This run uses the ASAP7 PDK with modified .lib files. The gates' delay, capacitance and power values were changed, so the results differ from those of the original ASAP7. The other PDK files (.lef, .gds, wire RC) are unchanged.

==> src/rtl/keypad_scan_4x4_pkg.sv <==
// rtl/keypad_scan_4x4_pkg.sv - shared widths and enums for the 4x4 keypad scanner
package keypad_scan_4x4_pkg;

    localparam int KEY_CODE_W = 4;
    localparam int NUM_ROWS   = 4;
    localparam int NUM_COLS   = 4;

    // Result of classifying one full 16-sample frame
    typedef enum logic [1:0] {
        CLS_NONE,
        CLS_KEY,
        CLS_MULTI
    } cls_t;

    // Committed key state
    typedef enum logic {
        ST_IDLE,
        ST_HELD
    } state_t;

endpackage

==> src/rtl/sync_2ff.sv <==
// rtl/sync_2ff.sv - two-flop synchroniser with configurable width and reset value
// Ports:
//   clk   in         destination clock
//   rst_n in         asynchronous active-low reset, loads RESET_VAL into both flops
//   d     in  WIDTH  asynchronous input
//   q     out WIDTH  synchronised output
module sync_2ff #(
    parameter int               WIDTH     = 1,
    parameter logic [WIDTH-1:0] RESET_VAL = '0
) (
    input  logic             clk,
    input  logic             rst_n,
    input  logic [WIDTH-1:0] d,
    output logic [WIDTH-1:0] q
);

    logic [WIDTH-1:0] meta;

    always_ff @(posedge clk or negedge rst_n) begin
        if (!rst_n) begin
            meta <= RESET_VAL;
            q    <= RESET_VAL;
        end else begin
            meta <= d;
            q    <= meta;
        end
    end

endmodule

==> src/rtl/keypad_scan_4x4.sv <==
// rtl/keypad_scan_4x4.sv - 4x4 matrix keypad scanner with frame debounce and press/release pulses
// Ports:
//   clk         in     system clock
//   rst_n       in     asynchronous active-low reset
//   col_in      in  4  keypad columns, active-low, asynchronous
//   row_out     out 4  keypad rows, one-cold drive
//   key_code    out 4  {row, col} of the committed key
//   key_valid   out 1  high while a committed key is held
//   key_press   out 1  one-clk pulse on a committed press
//   key_release out 1  one-clk pulse on a committed release
module keypad_scan_4x4
    import keypad_scan_4x4_pkg::*;
#(
    parameter int SCAN_DIV        = 50000,
    parameter int DEBOUNCE_FRAMES = 4
) (
    input  logic                  clk,
    input  logic                  rst_n,
    input  logic [NUM_COLS-1:0]   col_in,
    output logic [NUM_ROWS-1:0]   row_out,
    output logic [KEY_CODE_W-1:0] key_code,
    output logic                  key_valid,
    output logic                  key_press,
    output logic                  key_release
);

    localparam int CNT_W   = $clog2(SCAN_DIV);
    localparam int MATCH_W = $clog2(DEBOUNCE_FRAMES + 1);
    localparam int NSAMP   = NUM_ROWS * NUM_COLS;

    logic [NUM_COLS-1:0] col_sync;

    sync_2ff #(
        .WIDTH     (NUM_COLS),
        .RESET_VAL ({NUM_COLS{1'b1}})
    ) u_col_sync (
        .clk   (clk),
        .rst_n (rst_n),
        .d     (col_in),
        .q     (col_sync)
    );

    // ---------------- scanner ----------------
    logic [CNT_W-1:0] slot_cnt;
    logic [1:0]       row_idx;
    logic [NSAMP-1:0] samples;
    logic             frame_done;
    logic             tick;

    assign tick    = (slot_cnt == CNT_W'(SCAN_DIV - 1));
    assign row_out = ~(NUM_ROWS'(1) << row_idx);

    always_ff @(posedge clk or negedge rst_n) begin
        if (!rst_n) begin
            slot_cnt   <= '0;
            row_idx    <= '0;
            samples    <= '1;
            frame_done <= 1'b0;
        end else begin
            slot_cnt   <= tick ? '0 : slot_cnt + 1'b1;
            frame_done <= tick && (row_idx == 2'd3);
            if (tick) begin
                samples[{row_idx, 2'b00} +: NUM_COLS] <= col_sync;
                row_idx                               <= row_idx + 1'b1;
            end
        end
    end

    // ---------------- classifier ----------------
    // Sample index is row*4+col, so the index of a lone low bit is the key code.
    logic [4:0]            low_cnt;
    logic [KEY_CODE_W-1:0] low_idx;
    cls_t                  frame_cls;

    always_comb begin
        low_cnt = '0;
        low_idx = '0;
        for (int i = 0; i < NSAMP; i++) begin
            if (!samples[i]) begin
                low_cnt = low_cnt + 5'd1;
                low_idx = KEY_CODE_W'(i);
            end
        end
        if (low_cnt == 5'd0)      frame_cls = CLS_NONE;
        else if (low_cnt == 5'd1) frame_cls = CLS_KEY;
        else                      frame_cls = CLS_MULTI;
    end

    // ---------------- debounce ----------------
    cls_t                  cand_cls;
    logic [KEY_CODE_W-1:0] cand_code;
    logic [MATCH_W-1:0]    match_cnt;
    logic                  run_done;

    assign run_done = (match_cnt == MATCH_W'(DEBOUNCE_FRAMES));

    always_ff @(posedge clk or negedge rst_n) begin
        if (!rst_n) begin
            cand_cls  <= CLS_NONE;
            cand_code <= '0;
            match_cnt <= '0;
        end else if (frame_done) begin
            if (frame_cls == cand_cls && (frame_cls != CLS_KEY || low_idx == cand_code)) begin
                if (!run_done) match_cnt <= match_cnt + 1'b1;
            end else begin
                cand_cls  <= frame_cls;
                cand_code <= low_idx;
                match_cnt <= MATCH_W'(1);
            end
        end
    end

    // ---------------- committed-state FSM ----------------
    state_t                state, next_state;
    logic [KEY_CODE_W-1:0] held_code, next_held_code;
    logic                  swap_pending;
    logic                  commit_key, commit_none;
    logic                  press_d, release_d, swap_d;
    logic [KEY_CODE_W-1:0] code_d;

    // Commits fire for a single cycle: the committed state matches the candidate afterwards.
    assign commit_key  = run_done && cand_cls == CLS_KEY
                         && (state == ST_IDLE || cand_code != held_code);
    assign commit_none = run_done && cand_cls == CLS_NONE && state == ST_HELD;

    always_ff @(posedge clk or negedge rst_n) begin
        if (!rst_n) begin
            state        <= ST_IDLE;
            held_code    <= '0;
            swap_pending <= 1'b0;
            key_code     <= '0;
            key_valid    <= 1'b0;
            key_press    <= 1'b0;
            key_release  <= 1'b0;
        end else begin
            state        <= next_state;
            held_code    <= next_held_code;
            swap_pending <= swap_d;
            key_code     <= code_d;
            key_valid    <= (next_state == ST_HELD);
            key_press    <= press_d;
            key_release  <= release_d;
        end
    end

    always_comb begin
        next_state     = state;
        next_held_code = held_code;
        if (commit_key) begin
            next_state     = ST_HELD;
            next_held_code = cand_code;
        end else if (commit_none) begin
            next_state = ST_IDLE;
        end
    end

    // A key-to-key change releases the old code first and presses the new one a cycle later.
    always_comb begin
        press_d   = 1'b0;
        release_d = 1'b0;
        swap_d    = 1'b0;
        code_d    = key_code;
        if (swap_pending) begin
            press_d = 1'b1;
            code_d  = held_code;
        end else if (commit_key) begin
            if (state == ST_HELD) begin
                release_d = 1'b1;
                swap_d    = 1'b1;
            end else begin
                press_d = 1'b1;
                code_d  = cand_code;
            end
        end else if (commit_none) begin
            release_d = 1'b1;
        end
    end

endmodule

==> config.mk <==
export PLATFORM = asap7
export DESIGN_NAME = keypad_scan_4x4
export DESIGN_NICKNAME = d
export VERILOG_FILES = /design/src/rtl/keypad_scan_4x4_pkg.sv /design/src/rtl/sync_2ff.sv /design/src/rtl/keypad_scan_4x4.sv
export SDC_FILE = /design/constraint.sdc
export NUM_CORES = 1
export LEC_CHECK = 0
export ABC_AREA = 0
export BC_NLDM_LIB_FILES = /design/modified/asap7sc7p5t_AO_RVT_FF_nldm_211120.lib /design/modified/asap7sc7p5t_INVBUF_RVT_FF_nldm_220122.lib /design/modified/asap7sc7p5t_OA_RVT_FF_nldm_211120.lib /design/modified/asap7sc7p5t_SIMPLE_RVT_FF_nldm_211120.lib /design/modified/asap7sc7p5t_SEQ_RVT_FF_nldm_220123.lib
export BUFFER_PORTS_ARGS = -buffer_cell BUFx4_ASAP7_75t_R
export CAP_MARGIN = 10
export CORE_UTILIZATION = 56
export CORNER = BC
export DETAILED_ROUTE_END_ITERATION = 12
export PLACE_DENSITY = 0.85
export SETUP_SLACK_MARGIN = 10.0
export SLEW_MARGIN = 25
export SYNTH_ARGS = -nofsm -noshare
export SYNTH_HDL_FRONTEND = slang
export SYNTH_SLANG_ARGS = --single-unit
==> constraint.sdc <==
# times in ps, capacitances in fF
create_clock -name clk -period 510 [get_ports clk]
set_input_delay 51 -clock clk [delete_from_list [all_inputs] [get_ports clk]]
set_output_delay 51 -clock clk [all_outputs]
set_load 0.5 [all_outputs]
==> asap7_excerpts/config.mk <==
# From asap7/config.mk (excerpt)
# A value set with ?= is a default, which the design's own settings replace.
export DONT_USE_CELLS          = *x1p*_ASAP7* *xp*_ASAP7*
export DONT_USE_CELLS          += SDF* ICG*
export IO_PLACER_H             ?= M4
export IO_PLACER_V             ?= M5
export MIN_ROUTING_LAYER       ?= M2
export MIN_CLK_ROUTING_LAYER   ?= M4
export MAX_ROUTING_LAYER       ?= M7
==> asap7_excerpts/tech.lef <==
# From asap7/lef/asap7_tech_1x_201209.lef (excerpt)
LAYER M2
  TYPE ROUTING ;
  DIRECTION HORIZONTAL ;
  WIDTH 0.018 ;
  PITCH 0.045 0.036 ;
END M2
LAYER M3
  TYPE ROUTING ;
  DIRECTION VERTICAL ;
  PITCH 0.036 ;
  WIDTH 0.018 ;
END M3
LAYER M4
  TYPE ROUTING ;
  DIRECTION HORIZONTAL ;
  PITCH 0.048 ;
  WIDTH 0.024 ;
END M4
LAYER M5
  TYPE ROUTING ;
  DIRECTION VERTICAL ;
  PITCH 0.048 ;
  WIDTH 0.024 ;
END M5
LAYER M6
  TYPE ROUTING ;
  DIRECTION HORIZONTAL ;
  PITCH 0.064 ;
  WIDTH 0.032 ;
END M6
LAYER M7
  TYPE ROUTING ;
  DIRECTION VERTICAL ;
  PITCH 0.064 ;
  WIDTH 0.032 ;
  TYPE ROUTING ;
  DIRECTION VERTICAL ;
END M7
# From asap7/lef/asap7sc7p5t_28_R_1x_220121a.lef (excerpt)
SITE asap7sc7p5t
  CLASS CORE ;
  SIZE 0.054 BY 0.270 ;
END asap7sc7p5t
==> asap7_excerpts/setRC.tcl <==
# From asap7/setRC.tcl (excerpt)
# kohm/um and fF/um, for estimates until the routed wires are extracted.
set_layer_rc -layer M2 -resistance 4.62311E-02 -capacitance 1.84542E-01
set_layer_rc -layer M3 -resistance 3.63251E-02 -capacitance 1.53955E-01
set_layer_rc -layer M4 -resistance 2.03083E-02 -capacitance 1.89434E-01
set_layer_rc -layer M5 -resistance 1.93005E-02 -capacitance 1.71593E-01
set_layer_rc -layer M6 -resistance 1.18619E-02 -capacitance 1.76146E-01
set_layer_rc -layer M7 -resistance 1.25311E-02 -capacitance 1.47030E-01
set_wire_rc -signal -resistance 3.23151E-02 -capacitance 1.73323E-01
set_wire_rc -clock -resistance 5.13971E-02 -capacitance 1.44549E-01
==> asap7_excerpts/modified/cells.lib <==
/* modified .lib (not the original values) */
/* Excerpt of the modified library that the flow read. It holds, for a selection of cell families,
   the type with the most instances after synthesis of run 1. Some cells of the worst setup path
   after synthesis of run 1 are included. Delay tables are given for some arcs of that path, cut to
   the rows and columns near its slews and loads. Of an arc's conditions, only those that set its
   delay on the path are kept. The other tables are samples, cut to their first index points. All
   files have the units and conditions of the first. Everything else is left out. */
/* /design/modified/asap7sc7p5t_AO_RVT_FF_nldm_211120.lib (modified) */
library (asap7sc7p5t_AO_RVT_FF_nldm_211120) {
  delay_model : table_lookup;
  capacitive_load_unit (1,ff);
  leakage_power_unit : "1pW";
  time_unit : "1ps";
  voltage_unit : "1V";
  nom_voltage : 0.77;
  lu_table_template (delay_template_7x7_x1) {
    variable_1 : input_net_transition;
    variable_2 : total_output_net_capacitance;
  }
  cell (AO21x1_ASAP7_75t_R) {
    area : 0.08748;
    leakage_power () {
      value : 62.3315;
    }
    pin (Y) {
      direction : output;
      function : "(A1 * A2) + (B)";
    }
    pin (A1) {
      direction : input;
      capacitance : 0.613808;
    }
    pin (A2) {
      direction : input;
      capacitance : 0.627831;
    }
    pin (B) {
      direction : input;
      capacitance : 0.628118;
    }
  }
  cell (AOI22x1_ASAP7_75t_R) {
    area : 0.1458;
    pin (Y) {
      direction : output;
      function : "(!A1 * !B1) + (!A1 * !B2) + (!A2 * !B1) + (!A2 * !B2)";
      timing () {
        related_pin : "B2";
        timing_sense : negative_unate;
        timing_type : combinational;
        when : "(!A1 * !A2 * B1)";
        cell_fall (delay_template_7x7_x1) {
          index_1 ("5, 10");
          index_2 ("0.72, 1.44, 2.88");
          values ( \
            "7.15407, 8.59106, 11.4072", \
            "8.56098, 9.99936, 12.8295" \
          );
        }
      }
    }
    pin (A1) {
      direction : input;
      capacitance : 1.18692;
    }
    pin (A2) {
      direction : input;
      capacitance : 1.32161;
    }
    pin (B1) {
      direction : input;
      capacitance : 1.09216;
    }
    pin (B2) {
      direction : input;
      capacitance : 1.23607;
    }
  }
}
/* /design/modified/asap7sc7p5t_INVBUF_RVT_FF_nldm_220122.lib (modified) */
library (asap7sc7p5t_INVBUF_RVT_FF_nldm_211120) {
  lu_table_template (delay_template_7x7_x1) {
    variable_1 : input_net_transition;
    variable_2 : total_output_net_capacitance;
  }
  cell (BUFx2_ASAP7_75t_R) {
    area : 0.0729;
    leakage_power () {
      value : 101.765;
    }
    pin (Y) {
      direction : output;
      function : "A";
    }
    pin (A) {
      direction : input;
      capacitance : 0.709762;
    }
  }
  cell (BUFx6f_ASAP7_75t_R) {
    area : 0.1458;
    pin (Y) {
      direction : output;
      function : "A";
      timing () {
        related_pin : "A";
        timing_sense : positive_unate;
        timing_type : combinational;
        cell_fall (delay_template_7x7_x1) {
          index_1 ("10, 20");
          index_2 ("5.76, 11.52");
          values ( \
            "16.3327, 19.3421", \
            "19.7123, 22.6666" \
          );
        }
      }
    }
    pin (A) {
      direction : input;
      capacitance : 1.63979;
    }
  }
  cell (INVx1_ASAP7_75t_R) {
    area : 0.04374;
    leakage_power () {
      value : 41.4226;
    }
    pin (Y) {
      direction : output;
      function : "!A";
      timing () {
        related_pin : "A";
        timing_sense : negative_unate;
        timing_type : combinational;
        cell_rise (delay_template_7x7_x1) {
          index_1 ("5, 10");
          index_2 ("0.72, 1.44");
          values ( \
            "6.94988, 9.59248", \
            "8.92764, 11.8428" \
          );
        }
      }
    }
    pin (A) {
      direction : input;
      capacitance : 0.861482;
    }
  }
}
/* /design/modified/asap7sc7p5t_OA_RVT_FF_nldm_211120.lib (modified) */
library (asap7sc7p5t_OA_RVT_FF_nldm_211120) {
  lu_table_template (delay_template_7x7_x1) {
    variable_1 : input_net_transition;
    variable_2 : total_output_net_capacitance;
  }
  cell (OA21x2_ASAP7_75t_R) {
    area : 0.10206;
    leakage_power () {
      value : 127.864;
    }
    pin (Y) {
      direction : output;
      function : "(A1 * B) + (A2 * B)";
    }
    pin (A1) {
      direction : input;
      capacitance : 0.772946;
    }
    pin (A2) {
      direction : input;
      capacitance : 0.810612;
    }
    pin (B) {
      direction : input;
      capacitance : 0.795401;
    }
  }
  cell (OA31x2_ASAP7_75t_R) {
    area : 0.2187;
    pin (Y) {
      direction : output;
      function : "(A1 * B1) + (A2 * B1) + (A3 * B1)";
      timing () {
        related_pin : "A2";
        timing_sense : positive_unate;
        timing_type : combinational;
        cell_rise (delay_template_7x7_x1) {
          index_1 ("20, 40");
          index_2 ("1.44, 2.88, 5.76");
          values ( \
            "31.5435, 35.1453, 41.2327", \
            "38.1174, 41.7851, 47.9176" \
          );
        }
      }
    }
    pin (A1) {
      direction : input;
      capacitance : 1.22107;
    }
    pin (A2) {
      direction : input;
      capacitance : 1.22646;
    }
    pin (A3) {
      direction : input;
      capacitance : 1.44836;
    }
    pin (B1) {
      direction : input;
      capacitance : 0.695205;
    }
  }
}
/* /design/modified/asap7sc7p5t_SIMPLE_RVT_FF_nldm_211120.lib (modified) */
library (asap7sc7p5t_SIMPLE_RVT_FF_nldm_250407) {
  lu_table_template (delay_template_7x7) {
    variable_1 : input_net_transition;
    variable_2 : total_output_net_capacitance;
  }
  power_lut_template (power_template_7x7) {
    variable_1 : input_transition_time;
    variable_2 : total_output_net_capacitance;
  }
  cell (AND2x2_ASAP7_75t_R) {
    area : 0.08748;
    cell_leakage_power : 65.8004;
    leakage_power () {
      value : 65.8004;
    }
    pin (Y) {
      direction : output;
      function : "(A * B)";
    }
    pin (A) {
      direction : input;
      capacitance : 0.62208;
    }
    pin (B) {
      direction : input;
      capacitance : 0.634712;
    }
  }
  cell (AND4x1_ASAP7_75t_R) {
    area : 0.10206;
    pin (Y) {
      direction : output;
      function : "(A * B * C * D)";
      timing () {
        related_pin : "D";
        timing_sense : positive_unate;
        timing_type : combinational;
        cell_rise (delay_template_7x7) {
          index_1 ("5, 10");
          index_2 ("0.72, 1.44");
          values ( \
            "15.5093, 17.588", \
            "15.9391, 18.0158" \
          );
        }
      }
    }
    pin (A) {
      direction : input;
      capacitance : 0.723349;
    }
    pin (B) {
      direction : input;
      capacitance : 0.675245;
    }
    pin (C) {
      direction : input;
      capacitance : 0.673322;
    }
    pin (D) {
      direction : input;
      capacitance : 0.693062;
    }
  }
  cell (FAx1_ASAP7_75t_R) {
    area : 0.20412;
    pin (CON) {
      direction : output;
      function : "(!A * !B) + (!A * !CI) + (!B * !CI)";
    }
    pin (SN) {
      direction : output;
      function : "(A * B * !CI) + (A * !B * CI) + (!A * B * CI) + (!A * !B * !CI)";
      timing () {
        related_pin : "CI";
        timing_sense : positive_unate;
        timing_type : combinational;
        when : "(!A * B)";
        cell_fall (delay_template_7x7) {
          index_1 ("5, 10, 20");
          index_2 ("0.72, 1.44, 2.88, 5.76");
          values ( \
            "28.3514, 38.2156, 57.6742, 96.2227", \
            "29.849, 39.7692, 59.2949, 97.9437", \
            "32.9682, 42.9893, 62.5951, 101.312" \
          );
        }
      }
    }
    pin (A) {
      direction : input;
      capacitance : 2.3702;
    }
    pin (B) {
      direction : input;
      capacitance : 2.6007;
    }
    pin (CI) {
      direction : input;
      capacitance : 1.9155;
    }
  }
  cell (MAJx2_ASAP7_75t_R) {
    area : 0.13122;
    cell_leakage_power : 128.412;
    leakage_power () {
      value : 128.412;
    }
    pin (Y) {
      direction : output;
      function : "(A * B) + (A * C) + (B * C)";
    }
    pin (A) {
      direction : input;
      capacitance : 0.765703;
    }
    pin (B) {
      direction : input;
      capacitance : 1.45081;
    }
    pin (C) {
      direction : input;
      capacitance : 1.24939;
    }
  }
  cell (NAND2x1_ASAP7_75t_R) {
    area : 0.08748;
    cell_leakage_power : 102.962;
    leakage_power () {
      value : 102.962;
    }
    pin (Y) {
      direction : output;
      function : "(!A) + (!B)";
      internal_power () {
        related_pin : "B";
        rise_power (power_template_7x7) {
          index_1 ("5, 10");
          index_2 ("0.72, 1.44, 2.88");
          values ( \
            "0.235683, 0.257677, 0.277802", \
            "0.214957, 0.234039, 0.256235" \
          );
        }
      }
    }
    pin (A) {
      direction : input;
      capacitance : 1.39188;
    }
    pin (B) {
      direction : input;
      capacitance : 1.39391;
    }
  }
  cell (NAND2x2_ASAP7_75t_R) {
    area : 0.1458;
    pin (Y) {
      direction : output;
      function : "(!A) + (!B)";
      timing () {
        related_pin : "A";
        timing_sense : negative_unate;
        timing_type : combinational;
        cell_rise (delay_template_7x7) {
          index_1 ("10, 20");
          index_2 ("2.88, 5.76");
          values ( \
            "8.98902, 12.1027", \
            "11.5774, 14.8259" \
          );
        }
      }
    }
    pin (A) {
      direction : input;
      capacitance : 2.70783;
    }
    pin (B) {
      direction : input;
      capacitance : 2.86607;
    }
  }
  cell (NOR2x1_ASAP7_75t_R) {
    area : 0.08748;
    cell_leakage_power : 68.3506;
    leakage_power () {
      value : 68.3506;
    }
    pin (Y) {
      direction : output;
      function : "(!A * !B)";
      timing () {
        related_pin : "A";
        timing_sense : negative_unate;
        timing_type : combinational;
        cell_rise (delay_template_7x7) {
          index_1 ("5, 10");
          index_2 ("0.72, 1.44, 2.88");
          values ( \
            "4.87375, 6.23068, 8.88466", \
            "5.74918, 7.14942, 9.81667" \
          );
        }
      }
    }
    pin (A) {
      direction : input;
      capacitance : 1.06765;
    }
    pin (B) {
      direction : input;
      capacitance : 1.08211;
    }
  }
  cell (OR2x2_ASAP7_75t_R) {
    area : 0.08748;
    cell_leakage_power : 133.499;
    leakage_power () {
      value : 133.499;
    }
    pin (Y) {
      direction : output;
      function : "(A) + (B)";
    }
    pin (A) {
      direction : input;
      capacitance : 0.620049;
    }
    pin (B) {
      direction : input;
      capacitance : 0.617805;
    }
  }
  cell (OR3x1_ASAP7_75t_R) {
    area : 0.08748;
    pin (Y) {
      direction : output;
      function : "(A) + (B) + (C)";
      timing () {
        related_pin : "C";
        timing_sense : positive_unate;
        timing_type : combinational;
        cell_fall (delay_template_7x7) {
          index_1 ("10, 20");
          index_2 ("0.72, 1.44, 2.88");
          values ( \
            "16.506, 18.5589, 21.9654", \
            "17.8682, 19.9116, 23.3198" \
          );
        }
      }
    }
    pin (A) {
      direction : input;
      capacitance : 0.705991;
    }
    pin (B) {
      direction : input;
      capacitance : 0.662242;
    }
    pin (C) {
      direction : input;
      capacitance : 0.697969;
    }
  }
  cell (TIEHIx1_ASAP7_75t_R) {
    area : 0.04374;
    cell_leakage_power : 0.67458;
    leakage_power () {
      value : 0.67458;
    }
    pin (H) {
      direction : output;
      function : "1";
    }
  }
  cell (XNOR2x2_ASAP7_75t_R) {
    area : 0.16038;
    cell_leakage_power : 151.278;
    leakage_power () {
      value : 151.278;
    }
    pin (Y) {
      direction : output;
      function : "(A * B) + (!A * !B)";
      timing () {
        related_pin : "A";
        timing_sense : negative_unate;
        timing_type : combinational;
        when : "!B";
        cell_fall (delay_template_7x7) {
          index_1 ("5, 10");
          index_2 ("1.44, 2.88");
          values ( \
            "24.3923, 26.9705", \
            "25.8455, 28.4222" \
          );
        }
      }
      internal_power () {
        related_pin : "B";
        rise_power (power_template_7x7) {
          index_1 ("5, 10, 20");
          index_2 ("1.44, 2.88");
          values ( \
            "0.896882, 0.911036", \
            "0.888314, 0.901621", \
            "0.88312, 0.896693" \
          );
        }
      }
    }
    pin (A) {
      direction : input;
      capacitance : 1.20129;
    }
    pin (B) {
      direction : input;
      capacitance : 1.12592;
    }
  }
}
/* /design/modified/asap7sc7p5t_SEQ_RVT_FF_nldm_220123.lib (modified) */
library (asap7sc7p5t_SEQ_RVT_FF_nldm_220123) {
  lu_table_template (delay_template_7x7) {
    variable_1 : input_net_transition;
    variable_2 : total_output_net_capacitance;
  }
  power_lut_template (passive_power_template_7x1) {
    variable_1 : input_transition_time;
  }
  cell (DFFASRHQNx1_ASAP7_75t_R) {
    area : 0.37908;
    leakage_power () {
      value : 146.817;
    }
    pin (QN) {
      direction : output;
      function : "IQN";
      timing () {
        related_pin : "CLK";
        timing_sense : non_unate;
        timing_type : rising_edge;
        cell_fall (delay_template_7x7) {
          index_1 ("5, 10");
          index_2 ("1.44, 2.88, 5.76");
          values ( \
            "46.1024, 53.3025, 64.2845", \
            "47.8548, 55.0557, 66.0344" \
          );
        }
      }
    }
    pin (CLK) {
      direction : input;
      capacitance : 0.608814;
      internal_power () {
        when : "(!D * !RESETN * !SETN * !QN)";
        rise_power (passive_power_template_7x1) {
          index_1 ("5, 10");
          values ( \
            "0.30105, 0.296694" \
          );
        }
      }
    }
    pin (D) {
      direction : input;
      capacitance : 0.754349;
    }
    pin (RESETN) {
      direction : input;
      capacitance : 0.97152;
    }
    pin (SETN) {
      direction : input;
      capacitance : 1.409;
    }
    ff (IQN,IQNN) {
      clear : "!SETN";
      clocked_on : "CLK";
      next_state : "!D";
      preset : "!RESETN";
    }
  }
}
# results with the modified .lib
# Yosys cells after proc, flatten, opt, wreduce, memory -nomap -nowiden

Cells that the tools add are included.

Add/subtract/negate cells: 19
Equality and inequality tests: 11
Shifts and indexed selects: 3
Muxes and demuxes: 51
Bitwise gates (word level): 3
Reduce and logical (&&, ||, !) cells: 15

Operator list:

| kind                                                                     | number |
|---|---|
| 5-bit by 1-bit adder with 5-bit output (second input constant)           | 15 |
| 5-bit 2-to-1 mux                                                         | 15 |
| 4-bit 2-to-1 mux                                                         | 16 |
| 16-bit by 1-bit adder with 16-bit output (second input constant)         | 1 |
| 16-bit bitwise mux                                                       | 1 |
| 16-bit equality test (second input constant)                             | 1 |
| 16-bit 2-to-1 mux                                                        | 1 |
| 4-bit by 6-bit variable shift with 16-bit output (first input constant)  | 1 |
| 4-bit by 6-bit variable part select with 16-bit output                   | 1 |
| 1-bit 2-to-1 mux                                                         | 13 |
| 1-bit logical AND                                                        | 6 |
| 2-bit 2-to-1 mux                                                         | 3 |
| 3-bit 2-to-1 mux                                                         | 2 |
| 4-bit negator with 6-bit output                                          | 1 |
| 2-bit AND reduction                                                      | 3 |
| 5-bit by 1-bit equality test with 1-bit output (second input constant)   | 1 |
| 5-bit logical NOT                                                        | 1 |
| 4-bit equality test                                                      | 1 |
| 2-bit by 1-bit inequality test with 1-bit output (second input constant) | 2 |
| 4-bit inequality test                                                    | 1 |
| 4-bit NOT                                                                | 1 |
| 2-bit nonzero test                                                       | 2 |
| 1-bit by 2-bit << shifter with 4-bit output (first input constant)       | 1 |
| 3-bit by 1-bit adder with 3-bit output (second input constant)           | 1 |
| 9 further kinds                                                          | 11 |

Register bits: 64
Logic and storage cells: 117

# Depth between registers and ports, before layout

Gate-level depths: netlist of run 1.

Word-level depth: 39
Mapped depth: 18

# Cells and area by module

From an unflattened synthesis of run 1, not the netlist that was laid out.

Cell total of the unflattened synthesis: 382
Area, all modules: 54.792 sq um

Modules (own cells, without submodules):

| module          | instances | cells an instance | area an instance (sq um) | seq. area each (sq um) |
|---|---|---|---|---|
| keypad_scan_4x4 | 1         | 365               | 51.249                   | 21.228 |
| sync_2ff        | 1         | 17                | 3.543                    | 3.033 |

# Worst setup path before layout of run 1

No wires, ideal clock.

Path kind: flip-flop to flip-flop
Start: register samples[1]
End: register cand_code[0]
Arrival time: 530.4 ps
Slack: -37.6 ps
Stages on the path, launching flop included: 19
Path through: DFFASRHQNx1 -> XNOR2x2 -> XNOR2x2 -> FAx1 -> XNOR2x1 -> XOR2x2 -> XNOR2x2 -> XNOR2x2 -> XNOR2x2 -> FAx1 -> OR2x2 -> AO221x1 -> INVx1 -> AND4x1 -> AOI22x1 -> OR3x1 -> BUFx6f -> NAND2x2 -> OA31x2

Longest elaborated chain between the ends: 37

Ends and longest elaborated chain:

| what                                             | line                   | text |
|---|---|---|
| start, declared                                  | keypad_scan_4x4.sv:46  | `logic [NSAMP-1:0] samples;` |
| start signal, assigned by index                  | keypad_scan_4x4.sv:63  | `samples[{row_idx, 2'b00} +: NUM_COLS] <= col_sync;` |
| 5-bit 2-to-1 mux                                 | keypad_scan_4x4.sv:79  | `if (!samples[i]) begin` |
| 5-bit by 1-bit adder with 5-bit output           | keypad_scan_4x4.sv:80  | `low_cnt = low_cnt + 5'd1;` |
| 5-bit 2-to-1 mux                                 | keypad_scan_4x4.sv:79  |  |
| 5-bit by 1-bit adder with 5-bit output           | keypad_scan_4x4.sv:80  |  |
| 5-bit 2-to-1 mux                                 | keypad_scan_4x4.sv:79  |  |
| 5-bit by 1-bit adder with 5-bit output           | keypad_scan_4x4.sv:80  |  |
| 5-bit 2-to-1 mux                                 | keypad_scan_4x4.sv:79  |  |
| 5-bit by 1-bit adder with 5-bit output           | keypad_scan_4x4.sv:80  |  |
| [... 21 more ...]                                | n/a                    |  |
| 5-bit by 1-bit equality test with 1-bit output   | keypad_scan_4x4.sv:85  | `else if (low_cnt == 5'd1) frame_cls = CLS_KEY;` |
| 2-bit 2-to-1 mux                                 | keypad_scan_4x4.sv:85  |  |
| 2-bit 2-to-1 mux                                 | keypad_scan_4x4.sv:84  | `if (low_cnt == 5'd0) frame_cls = CLS_NONE;` |
| 2-bit by 1-bit inequality test with 1-bit output | keypad_scan_4x4.sv:103 | `if (frame_cls == cand_cls && (frame_cls != CLS_KEY \|\| low_idx == cand_code)) begin` |
| 1-bit logical OR                                 | keypad_scan_4x4.sv:103 |  |
| 1-bit logical AND                                | keypad_scan_4x4.sv:103 |  |
| 1-bit NOT (no line)                              | n/a                    |  |
| 2-bit AND reduction (no line)                    | n/a                    |  |
| end signal, assigned                             | keypad_scan_4x4.sv:107 | `cand_code <= low_idx;` |
| end, declared                                    | keypad_scan_4x4.sv:91  | `logic [KEY_CODE_W-1:0] cand_code;` |

Several ways; a longest one is shown, not always the timed one.
A chain may end at the register's enable or synchronous reset.

# Worst setup path after layout of run 1

Same ends and word-level chain as after synthesis.

# Cells and area after synthesis of run 1, for the excerpt's cell types

Cells by type:

| library cell     | number | area (sq um) |
|---|---|---|
| DFFASRHQNx1      | 64     | 24.261 |
| INVx1            | 41     | 1.793 |
| NAND2x1          | 30     | 2.624 |
| AND2x2           | 23     | 2.012 |
| OA21x2           | 21     | 2.143 |
| XNOR2x2          | 16     | 2.566 |
| AO21x1           | 15     | 1.312 |
| OR2x2            | 15     | 1.312 |
| OR3x1            | 14     | 1.225 |
| BUFx2            | 11     | 0.802 |
| NOR2x1           | 7      | 0.612 |
| OA31x2           | 4      | 0.875 |
| MAJx2            | 4      | 0.525 |
| FAx1             | 3      | 0.612 |
| AOI22x1          | 3      | 0.437 |
| BUFx6f           | 1      | 0.146 |
| NAND2x2          | 1      | 0.146 |
| AND4x1           | 1      | 0.102 |
| TIEHIx1          | 1      | 0.044 |
| other types (20) | 97     | 12.160 |
| total            | 372    | 55.710 |

# Worst setup path after synthesis of run 1, arc by arc

No wires, ideal clock.

Path kind: flip-flop to flip-flop
Clock arrival at the launching flip-flop: 0.0 ps

Arcs:

| library cell | arc       | edge in and out | input slew (ps) | fanout | output load (fF) | cell delay (ps) | output arrival (ps) |
|---|---|---|---|---|---|---|---|
| DFFASRHQNx1  | CLK -> QN | rise -> fall    | 0.0             | 4      | 4.48             | 57.7            | 57.7 |
| XNOR2x2      | A -> Y    | fall -> rise    | 39.3            | 1      | 1.13             | 26.2            | 83.9 |
| XNOR2x2      | B -> Y    | rise -> fall    | 8.7             | 1      | 1.92             | 26.3            | 110.2 |
| FAx1         | CI -> SN  | fall -> fall    | 10.2            | 2      | 2.50             | 54.2            | 164.4 |
| XNOR2x1      | B -> Y    | fall -> fall    | 49.8            | 3      | 3.56             | 29.6            | 194.0 |
| XOR2x2       | A -> Y    | fall -> rise    | 27.9            | 7      | 7.65             | 38.8            | 232.8 |
| XNOR2x2      | B -> Y    | rise -> fall    | 27.1            | 4      | 4.84             | 34.1            | 266.9 |
| XNOR2x2      | A -> Y    | fall -> rise    | 16.9            | 1      | 1.19             | 22.9            | 289.8 |
| XNOR2x2      | A -> Y    | rise -> fall    | 8.3             | 1      | 1.92             | 26.2            | 316.0 |
| FAx1         | CI -> SN  | fall -> fall    | 9.8             | 3      | 2.64             | 56.0            | 372.0 |
| OR2x2        | B -> Y    | fall -> fall    | 54.4            | 1      | 0.53             | 20.8            | 392.9 |
| AO221x1      | C -> Y    | fall -> fall    | 5.9             | 1      | 0.86             | 20.8            | 413.7 |
| INVx1        | A -> Y    | fall -> rise    | 9.7             | 1      | 0.69             | 8.7             | 422.4 |
| AND4x1       | D -> Y    | rise -> rise    | 9.9             | 1      | 1.22             | 17.4            | 439.8 |
| AOI22x1      | B2 -> Y   | rise -> fall    | 9.7             | 1      | 0.70             | 8.4             | 448.2 |
| OR3x1        | C -> Y    | fall -> fall    | 19.2            | 1      | 1.64             | 20.3            | 468.4 |
| BUFx6f       | A -> Y    | fall -> fall    | 10.8            | 8      | 10.15            | 18.9            | 487.3 |
| NAND2x2      | A -> Y    | fall -> rise    | 13.1            | 4      | 5.55             | 12.7            | 500.1 |
| OA31x2       | A2 -> Y   | rise -> rise    | 21.6            | 1      | 0.75             | 30.4            | 530.4 |

Arrival time: 530.4 ps
Data required time: 492.9 ps
Slack: -37.6 ps

# results with the modified .lib
==> results.cfg, run 1 <==
[layout]
regArea_sq_um = 24.3
drive_above_1_share_pct = 33.7
nFillCells = 452
antennaDiodeCount = 0
synthToLayoutAreaGrowth_pct = 14.2
layout.nets = 467
multi_input_area_sq_um = 28.4

[detailed_routing]
vias = 3499
wire_per_inst_um = 1.56
drtIter0Drc = 92
vias_per_cell = 6.54
first_pass_iters = 3
antenna_left = 0
route.detailed.drc = 0
wirelength_um = 834

[placed_design]
finalWeightedCongestion = 0.593
dp_hpwl_um = 626
port_buffers = 16

[power_and_ir_drop]
p_per_area_nw_per_um2 = 3800
power.total_w = 0.000242
leakage_nw = 35.4
ir_drop_uv = 2040

[setup_path]
crit_path_max_incr_delay_ps = 56
cp_max_fo = 7
critPathKind = reg -> reg
cpMostUsedCell = XNOR2x2
worstPathArrival_ps = 549
cp_slowest_cell = DFFASRHQNx1
crit_required_ps = 559
crit_chain = XNOR2x2, XNOR2x2, FAx1, XNOR2x2, XOR2x2, XNOR2x2, XNOR2x2, XNOR2x2, FAx1, OR2x2, AO221x1, INVx1, AND4x1, AOI22x1, OR3x2, BUFx6f, AO31x2, OA31x2
cp-end-kind = flop
start_kind = flop

[global_routing]
grt_max_degree = 65
grt_use_total_pct = 7.32
grt_use_m2_pct = 16.7
grt_first_pass_wirelength_um = 1430
grt_pass1_vias = 3222
use_m3_pct = 15.2
m4_usage_pct = 2.10
grt_overflow_total = 0
grt.busiest_layer = M2

[clock_network]
cts.sinks = 64
path_clk_slew_ps = 31
clk_latency_ps = 55
numCtsBuffers = 9
cts_max_level = 3
cts-root-buf = BUFx2
cts_tree = done
cts_max_path_buffers = 2

[timing]
fmaxAchievable_mhz = 2000
finalMaxSlewViolations = 0
rsz0062_at_grt = yes
max-slew-margin-rel_pct = 40.1
period_minus_slack_ps = 500
setup_violations = 0
setup_tns_ps = 0
finalClockSkew_ps = 5.56
tightest_slew_ps = 192
fin_crit_sh_pct = 98.0
hold_violations = 0

[floorplan]
pin_count = 17
die_area_sq_um = 143
fp.coreArea_sq_um = 96.6
rows = 36
dieHeight_um = 12.0
start_util_pct = 57.7
dieWidth_um = 12.0

[hold_path]
hold_class = in -> reg

[yosys]
avgSynthCellArea_sq_um = 0.150
synthDistinctLibCells = 39
yosysWarnings = 1
synthCells = 372
syn_area_sq_um = 55.7
yosysSeqAreaShare_pct = 43.5
ys_ff_latch = 64

[status]
outcome = finished, final reports clean

[flow_run]
cap_violations = 0
cell families (layout without fill, tap and decap cells):
| kind of cell | count (synthesis) | after routing | synth area share (%) |
|---|---|---|---|
| AOI/OAI and AO/OA | 74 | 74 | 16.2 |
| other | 1 | 64 | 0.0785 |
| DFF | 64 | 64 | 43.5 |
| and+or+nand+nor | 138 | 138 | 23.4 |
| adders and majority gates | 7 | 7 | 2.04 |
| xor gates and xnor gates | 32 | 32 | 9.26 |
| buffers and inverters | 56 | 84 | 5.44 |
routing by layer:
metal / up-vias / share of wire [%] / wire length (um)
M7: - / 0 / 0
M6: 0 / 0 / 0
M5: 0 / 1.9 / 16
M4: 17 / 9.5 / 79
M3: 192 / 52 / 433
M2: 1943 / 36 / 304
M1: 1347 / - / -
synth_stat cells:
master | n | area share [%]
AND3x1 | 20 | 3.1
OA31x2 | 4 | 1.6
OAI21x1 | 7 | 1.5
XOR2x2 | 14 | 4.0
AOI22x1 | 3 | 0.79
AOI21x1 | 13 | 2.7
AO211x2 | 1 | 0.42
OA211x2 | 3 | 0.63
OR4x2 | 1 | 0.21
BUFx4f | 1 | 0.21
OR3x1 | 14 | 2.2
XNOR2x2 | 16 | 4.6
MAJx2 | 4 | 0.94
NAND3x1 | 6 | 1.7
AO32x2 | 1 | 0.24
AO31x2 | 4 | 1.7
FAx1 | 3 | 1.1
AND4x1 | 1 | 0.18
OA21x2 | 21 | 3.8
BUFx6f | 1 | 0.26
AND2x2 | 23 | 3.6
BUFx2 | 11 | 1.4
AO21x1 | 15 | 2.4
TIEHIx1 | 1 | 0.079
BUFx3 | 2 | 0.31
AO221x1 | 2 | 0.52
OR4x1 | 11 | 2.0
OR2x2 | 15 | 2.4
XNOR2x1 | 2 | 0.63
DFFASRHQNx1 | 64 | 44
OR3x2 | 1 | 0.18
NAND2x2 | 1 | 0.26
NOR2x1 | 7 | 1.1
INVx1 | 41 | 3.2
OR3x4 | 1 | 0.24
OR2x4 | 1 | 0.21
NAND2x1 | 30 | 4.7
AND5x1 | 2 | 0.42
OR5x1 | 4 | 0.84
critical path: cells and delay by family, from the launching register on:
kind,cells,cell delay [ps]
compound gates,4,69
xor+xnor,7,187
fa+ha+maj,2,92
buf+inv,2,29
flops,1,56
simple gates,3,60
where the power goes:
group / internal, W / total (W) / switching (W)
Sequential: 0.0000999 / 0.000101 / 0.00000129
Clock: 0.0000467 / 0.000130 / 0.0000828
Combinational: 0.00000119 / 0.0000114 / 0.0000102
cell type report:
type / count / area share (%)
tie cells: 64 / 4.40
clock inverters: 3 / 0.344
well taps: 72 / 3.30
inverters: 41 / 2.82
flip-flops and latches: 64 / 38.1
multi-input cells: 251 / 44.6
clock buffers: 13 / 2.36
repair buffers: 27 / 4.08
repair_timing:
| action | 4_1_cts | 5_1_grt |
|---|---|---|
| hold buffers | 4 | 0 |
| setup buffers | 1 | 0 |
| pin swaps | 4 | 0 |
| endpoints found under the setup margin | 7 | 7 |
| hold endpoints to repair | 4 | 0 |
| resized for setup | 2 | 0 |
state kept, by name, indices dropped and copies added (netlist names), 2 cells and up:
register	count
key_code	4
match_cnt	3
cand_cls	2
u_col_sync.meta	4
slot_cnt	16
held_code	4
u_col_sync.q	4
cand_code	4
row_idx	2
samples	16
placed cells by master (no fill, tap or decap), types with 14 or more instances in the layout:
| cell | n |
|---|---|
| AO21x1 | 15 |
| OR2x2 | 15 |
| AND3x1 | 20 |
| XOR2x2 | 14 |
| NAND2x1 | 30 |
| XNOR2x2 | 17 |
| INVx1 | 41 |
| TIEHIx1 | 64 |
| OA21x2 | 21 |
| BUFx4 | 16 |
| DFFASRHQNx1 | 64 |
| AND2x2 | 23 |
path summary, 6_finish.rpt:
| check | start | end | slack, ps | depth (start not counted) |
|---|---|---|---|---|
| worst max-delay path | samples[1]$_DFFE_PN1P_ | cand_code[0]$_DFFE_PN0P_ | 10 | 18 |
| worst min-delay path | col_in[3] | u_col_sync.meta[3]$_DFF_PN1_ | 9 | 2 |
| worst max register to register | samples[1]$_DFFE_PN1P_ | cand_code[0]$_DFFE_PN0P_ | 10 | 18 |
| worst min register to register | u_col_sync.meta[0]$_DFF_PN1_ | u_col_sync.q[0]$_DFF_PN1_ | 38 | 1 |
| max in group asynchronous | rst_n | u_col_sync.q[0]$_DFF_PN1_ | 395 | 1 |
| min in group asynchronous | rst_n | swap_pending$_DFF_PN0_ | 19 | 1 |
per-stage QoR:
stage	utilization, %	hold WS [ps]	cell area, sq um	std cells	setup WS [ps]
final	65.9	9.12	63.6	535	10.2
after global routing	65.9	5.33	63.6	535	0.875
after CTS	65.9	8.49	63.6	535	10.3
after detailed placement	63.6	39.1	61.5	514	4.68
after global placement	63.6	38.6	61.5	514	9.84
after floorplan	-	21.6	58.5	435	-29.4
Note: power is estimated with default switching activity, not from simulation.
==> run 2: changes to the inputs <==
--- a/config.mk
+++ b/config.mk
@@ -12,7 +12,7 @@
 export CORE_UTILIZATION = 56
 export CORNER = BC
 export DETAILED_ROUTE_END_ITERATION = 12
-export PLACE_DENSITY = 0.85
+export PLACE_DENSITY = 0.78
 export SETUP_SLACK_MARGIN = 10.0
 export SLEW_MARGIN = 25
 export SYNTH_ARGS = -nofsm -noshare
# results with the modified .lib
==> results.cfg, run 2 (synthesis gave the netlist of run 1 again) <==
[clock_network]
cts_max_level = 3
cts_max_path_buffers = 2
cts-root-buf = BUFx2
path_clk_slew_ps = 30
cts_tree = done
cts.sinks = 64
clk_latency_ps = 53
numCtsBuffers = 9

[hold_path]
min_path_cells = 2
hold_class = in -> reg

[layout]
layout.nets = 470
layout_common_cells = DFFASRHQNx1, TIEHIx1, INVx1, NAND2x1, AND2x2
drive_above_1_share_pct = 34.0
synthToLayoutAreaGrowth_pct = 13.6
antennaDiodeCount = 0
fin_cells = 537
top_regs = samples x16, slot_cnt x16
fin_area_sq_um = 63.3
nFillCells = 499

[detailed_routing]
wl_m4_um = 50
wirelength_um = 848
drtIter0Drc = 64
first_pass_iters = 4
vias_per_cell = 6.51
wl_m2_um = 332
wire_per_inst_um = 1.58
antenna_left = 0
m3_length_um = 443
route.detailed.drc = 0
vias = 3495

[setup_path]
start_kind = flop
crit_required_ps = 548
worstRegToRegCells = 17
cp_max_fo = 4
cp-end-kind = flop
critPathKind = reg -> reg
worstPathArrival_ps = 539

[placed_design]
numPlacedInstances = 515
dpl_cell_area_sq_um = 61.6
dp_hpwl_um = 638
post-place-ws_ps = 6.15
port_buffers = 16
finalWeightedCongestion = 0.575

[timing]
hold_violations = 0
setup_violations = 0
fin_crit_sh_pct = 98.3
max-slew-margin-rel_pct = 42.7
fmaxAchievable_mhz = 1990
rsz0062_at_grt = yes
period_minus_slack_ps = 501
finalClockSkew_ps = 5.07
tightest_slew_ps = 183
finalMaxSlewViolations = 0
setup_slack_ps = 8.73

[status]
outcome = finished, final reports clean

[global_routing]
grt_first_pass_wirelength_um = 1450
grt_overflow_total = 0
grt_max_degree = 65
grt_pass1_vias = 3231
grt_use_total_pct = 7.47

[power_and_ir_drop]
p_per_area_nw_per_um2 = 3330
ir_drop_uv = 1530
leakage_nw = 35.3

[floorplan]
rows = 36
dieHeight_um = 12.0
dieWidth_um = 12.0
start_util_pct = 57.7
die_area_sq_um = 143
pin_count = 17
fp.coreArea_sq_um = 96.6

[flow_run]
cap_violations = 0
==> run 2: changes by cell type in the layout (fill, tap and decap cells not counted) <==
cell	before	now
BUFx16f	1	0
BUFx2	13	15
BUFx3	6	8
BUFx4f	0	1
BUFx8	3	0
INVx2	1	2
INVx3	1	2
INVx4	1	0
==> run 2: layout make-up <==
cell class | instances | area (sq um) | share of cell area [%]
Clock inverter | 4 | 0.262 | 0.415
Tap cell | 72 | 2.10 | 3.32
Inverter | 41 | 1.79 | 2.83
Tie cell | 64 | 2.80 | 4.42
Timing Repair Buffer | 30 | 2.89 | 4.56
Sequential cell | 64 | 24.3 | 38.3
Clock buffer | 11 | 0.802 | 1.27
Multi-Input combinational cell | 251 | 28.4 | 44.8
==> run 2: routing by layer <==
layer	vias to the layer above	track usage, %	share of wire, %
M1	1353	-	-
M5	0	1.92	2.4
M6	0	0	0
M7	-	0	0
M4	20	2.29	5.9
M3	138	15.5	52
M2	1984	16.7	39
==> run 2: worst max-delay path: stages (launching register included) <==
cell and delay, ps:
DFFASRHQNx1 56, XNOR2x2 29, XNOR2x2 23, FAx1 49, XNOR2x2 33, XOR2x2 27, XNOR2x2 27, XNOR2x2 22
XNOR2x2 26, FAx1 43, OR2x2 18, AO221x1 21, INVx1 10, AND4x1 17, AOI22x1 8, OR3x2 27
NAND2x2 15, OA31x2 32
==> run 2: worst paths after layout <==
kind,start,endpoint,slack (ps)
worst max-delay path,samples[2]$_DFFE_PN1P_,cand_code[0]$_DFFE_PN0P_,9
worst min-delay path,col_in[0],u_col_sync.meta[0]$_DFF_PN1_,10
worst max register to register,samples[2]$_DFFE_PN1P_,cand_code[0]$_DFFE_PN0P_,9
worst min register to register,u_col_sync.meta[1]$_DFF_PN1_,u_col_sync.q[1]$_DFF_PN1_,38
max in group asynchronous,rst_n,u_col_sync.q[3]$_DFF_PN1_,399
min in group asynchronous,rst_n,key_release$_DFF_PN0_,19
==> run 2: metrics by stage <==
stage | hold WS, ps | setup TNS, ps | utilization [%] | power [W]
after floorplan | 21.6 | -155 | - | 0.000109
after global placement | 38.6 | 0 | 63.7 | 0.000115
after detailed placement | 38.9 | 0 | 63.7 | 0.000115
after CTS | 8.90 | 0 | 65.3 | 0.000212
after global routing | 6.28 | -16.8 | 65.5 | 0.000218
final | 10.2 | 0 | 65.5 | 0.000211
==> run 2: report_power, final <==
group / total [W] / switching (W) / internal (W) / leakage [nW]
clock: 0.0000981 / 0.0000769 / 0.0000212 / 0.767
sequential: 0.000101 / 0.00000131 / 0.0000999 / 5.10
combinational: 0.0000114 / 0.0000102 / 0.00000119 / 29.4
==> run 2: timing repair <==
item,in CTS,in global routing
pin swaps,1,1
hold endpoints to repair,4,0
setup buffers,2,1
setup endpoints to repair,7,7
resized for setup,1,3
hold buffers,4,0
==> run 3: changes to the inputs <==
--- a/config.mk
+++ b/config.mk
@@ -9,10 +9,9 @@
 export BC_NLDM_LIB_FILES = /design/modified/asap7sc7p5t_AO_RVT_FF_nldm_211120.lib /design/modified/asap7sc7p5t_INVBUF_RVT_FF_nldm_220122.lib /design/modified/asap7sc7p5t_OA_RVT_FF_nldm_211120.lib /design/modified/asap7sc7p5t_SIMPLE_RVT_FF_nldm_211120.lib /design/modified/asap7sc7p5t_SEQ_RVT_FF_nldm_220123.lib
 export BUFFER_PORTS_ARGS = -buffer_cell BUFx4_ASAP7_75t_R
 export CAP_MARGIN = 10
-export CORE_UTILIZATION = 56
+export CORE_UTILIZATION = 35
 export CORNER = BC
 export DETAILED_ROUTE_END_ITERATION = 12
-export PLACE_DENSITY = 0.78
 export SETUP_SLACK_MARGIN = 10.0
 export SLEW_MARGIN = 25
 export SYNTH_ARGS = -nofsm -noshare
# results with the modified .lib
==> results.cfg, run 3 (synthesis gave the netlist of run 1 again) <==
[layout]
drive_above_1_share_pct = 33.5
top_regs = samples x16, slot_cnt x16
antennaDiodeCount = 0
fin_util_pct = 41.1
synthToLayoutAreaGrowth_pct = 15.4
layout.nets = 468
layout_common_cells = DFFASRHQNx1, TIEHIx1, INVx1, NAND2x1, BUFx4

[floorplan]
rows = 46
fp.coreArea_sq_um = 156
start_util_pct = 35.7
dieHeight_um = 14.6
dieWidth_um = 14.6
pin_count = 17
die_area_sq_um = 214

[global_routing]
grt_max_degree = 65
grt_pass1_vias = 3313
grt_overflow_total = 0
grt_first_pass_wirelength_um = 1510
grt_use_total_pct = 5.45

[power_and_ir_drop]
p_per_area_nw_per_um2 = 3710
power.total_w = 0.000239
leakage_nw = 35.8
ir_drop_uv = 1230

[detailed_routing]
first_pass_iters = 4
vias_per_cell = 6.17
wl_m4_um = 51
m3_length_um = 452
route.detailed.drc = 0
wire_per_inst_um = 1.57
routed.top_layer = M5
wl_m2_um = 351
antenna_left = 0
drtIter0Drc = 87
wirelength_um = 869
vias = 3416

[clock_network]
clk_latency_ps = 54
numCtsBuffers = 9
cts.sinks = 64
cts_max_level = 3
cts_tree = done
path_clk_slew_ps = 19
cts-root-buf = BUFx4
cts_max_path_buffers = 2

[hold_path]
min_path_cells = 2
hold_class = in -> reg

[setup_path]
critPathKind = reg -> reg
cp-end-kind = flop
cp_max_fo = 4
crit_required_ps = 557
start_kind = flop
crit_path_max_incr_delay_ps = 55
worstPathArrival_ps = 547
reg2reg_slack_ps = 10
worstRegToRegCells = 18
cpMostUsedCell = XNOR2x2
cp_slowest_cell = DFFASRHQNx1
crit_chain = XNOR2x2, XNOR2x2, FAx1, XNOR2x2, XOR2x2, XNOR2x2, XNOR2x2, XNOR2x2, FAx1, OR2x2, AO221x1, INVx1, AND4x1, AOI22x1, OR3x2, BUFx6f, AO31x2, OA31x2

[status]
outcome = finished, final reports clean

[placed_design]
dp_hpwl_um = 650
port_buffers = 16
finalWeightedCongestion = 0.547

[timing]
hold_violations = 0
period_minus_slack_ps = 500
setup_violations = 0
rsz0062_at_grt = yes
tightest_slew_ps = 225
fin_crit_sh_pct = 98.1
fmaxAchievable_mhz = 2000
max-slew-margin-rel_pct = 29.6
finalMaxSlewViolations = 0
finalClockSkew_ps = 4.65

[flow_run]
cap_violations = 0
[run 3: layout make-up]
class | count | area [sq um]
Clock inverter | 2 | 0.146
Inverter | 41 | 1.79
Sequential cell | 64 | 24.3
Multi-Input combinational cell | 251 | 28.4
Timing Repair Buffer | 28 | 2.74
Tap cell | 92 | 2.68
Clock buffer | 12 | 1.49
Tie cell | 64 | 2.80
Fill cell | 780 | 92.0
[run 3: stage by stage]
step / instances / hold slack [ps] / TNS (ps) / setup slack [ps] / instance area [sq um]
after floorplan: 435 / 21.6 / -155 / -29.4 / 58.5
after global placement: 535 / 38.8 / 0 / 7.98 / 62.1
after detailed placement: 535 / 39.2 / 0 / 3.33 / 62.1
after CTS: 554 / 9.82 / 0 / 10.3 / 64.3
after global routing: 554 / 7.44 / -10.0 / -2.22 / 64.3
final: 554 / 11.5 / 0 / 9.56 / 64.3
[run 3: repair_timing]
item | 4_1_cts | 5_1_grt
setup buffers | 1 | 0
hold buffers | 4 | 0
hold endpoints to repair | 4 | 0
gates resized for setup | 2 | 1
setup endpoints to repair | 4 | 7
pin swaps | 2 | 0
[run 3: power breakdown]
group | internal, W | total (W) | switching [W] | leakage, nW
Sequential | 0.000100 | 0.000101 | 0.00000133 | 5.10
Combinational | 0.00000119 | 0.0000114 | 0.0000102 | 29.1
Clock | 0.0000480 | 0.000126 | 0.0000778 | 1.54
Total | 0.000149 | 0.000239 | 0.0000893 | 35.8
[run 3: layer usage]
metal,track usage (%),vias up
M7,0,-
M6,0,0
M5,1.51,0
M4,2.12,13
M3,11.1,105
M2,11.8,1951
M1,-,1347
[run 3: worst paths after layout]
check | endpoint | startpoint
min | u_col_sync.meta[1]$_DFF_PN1_ | col_in[1]
max | cand_code[1]$_DFFE_PN0P_ | samples[2]$_DFFE_PN1P_
max in group asynchronous | u_col_sync.meta[0]$_DFF_PN1_ | rst_n
min reg2reg | u_col_sync.q[0]$_DFF_PN1_ | u_col_sync.meta[0]$_DFF_PN1_
max reg2reg | cand_code[1]$_DFFE_PN0P_ | samples[2]$_DFFE_PN1P_
min in group asynchronous | key_code[2]$_DFFE_PN0P_ | rst_n
[run 3: critical path: cells and delay by family (launching register included)]
| family | cells | cell delay [ps] |
|---|---|---|
| xor gates and xnor gates | 7 | 187 |
| adders and majority gates | 2 | 93 |
| AOI/OAI and AO/OA | 4 | 67 |
| and+or+nand+nor | 3 | 61 |
| DFF | 1 | 55 |
| buffers and inverters | 2 | 28 |
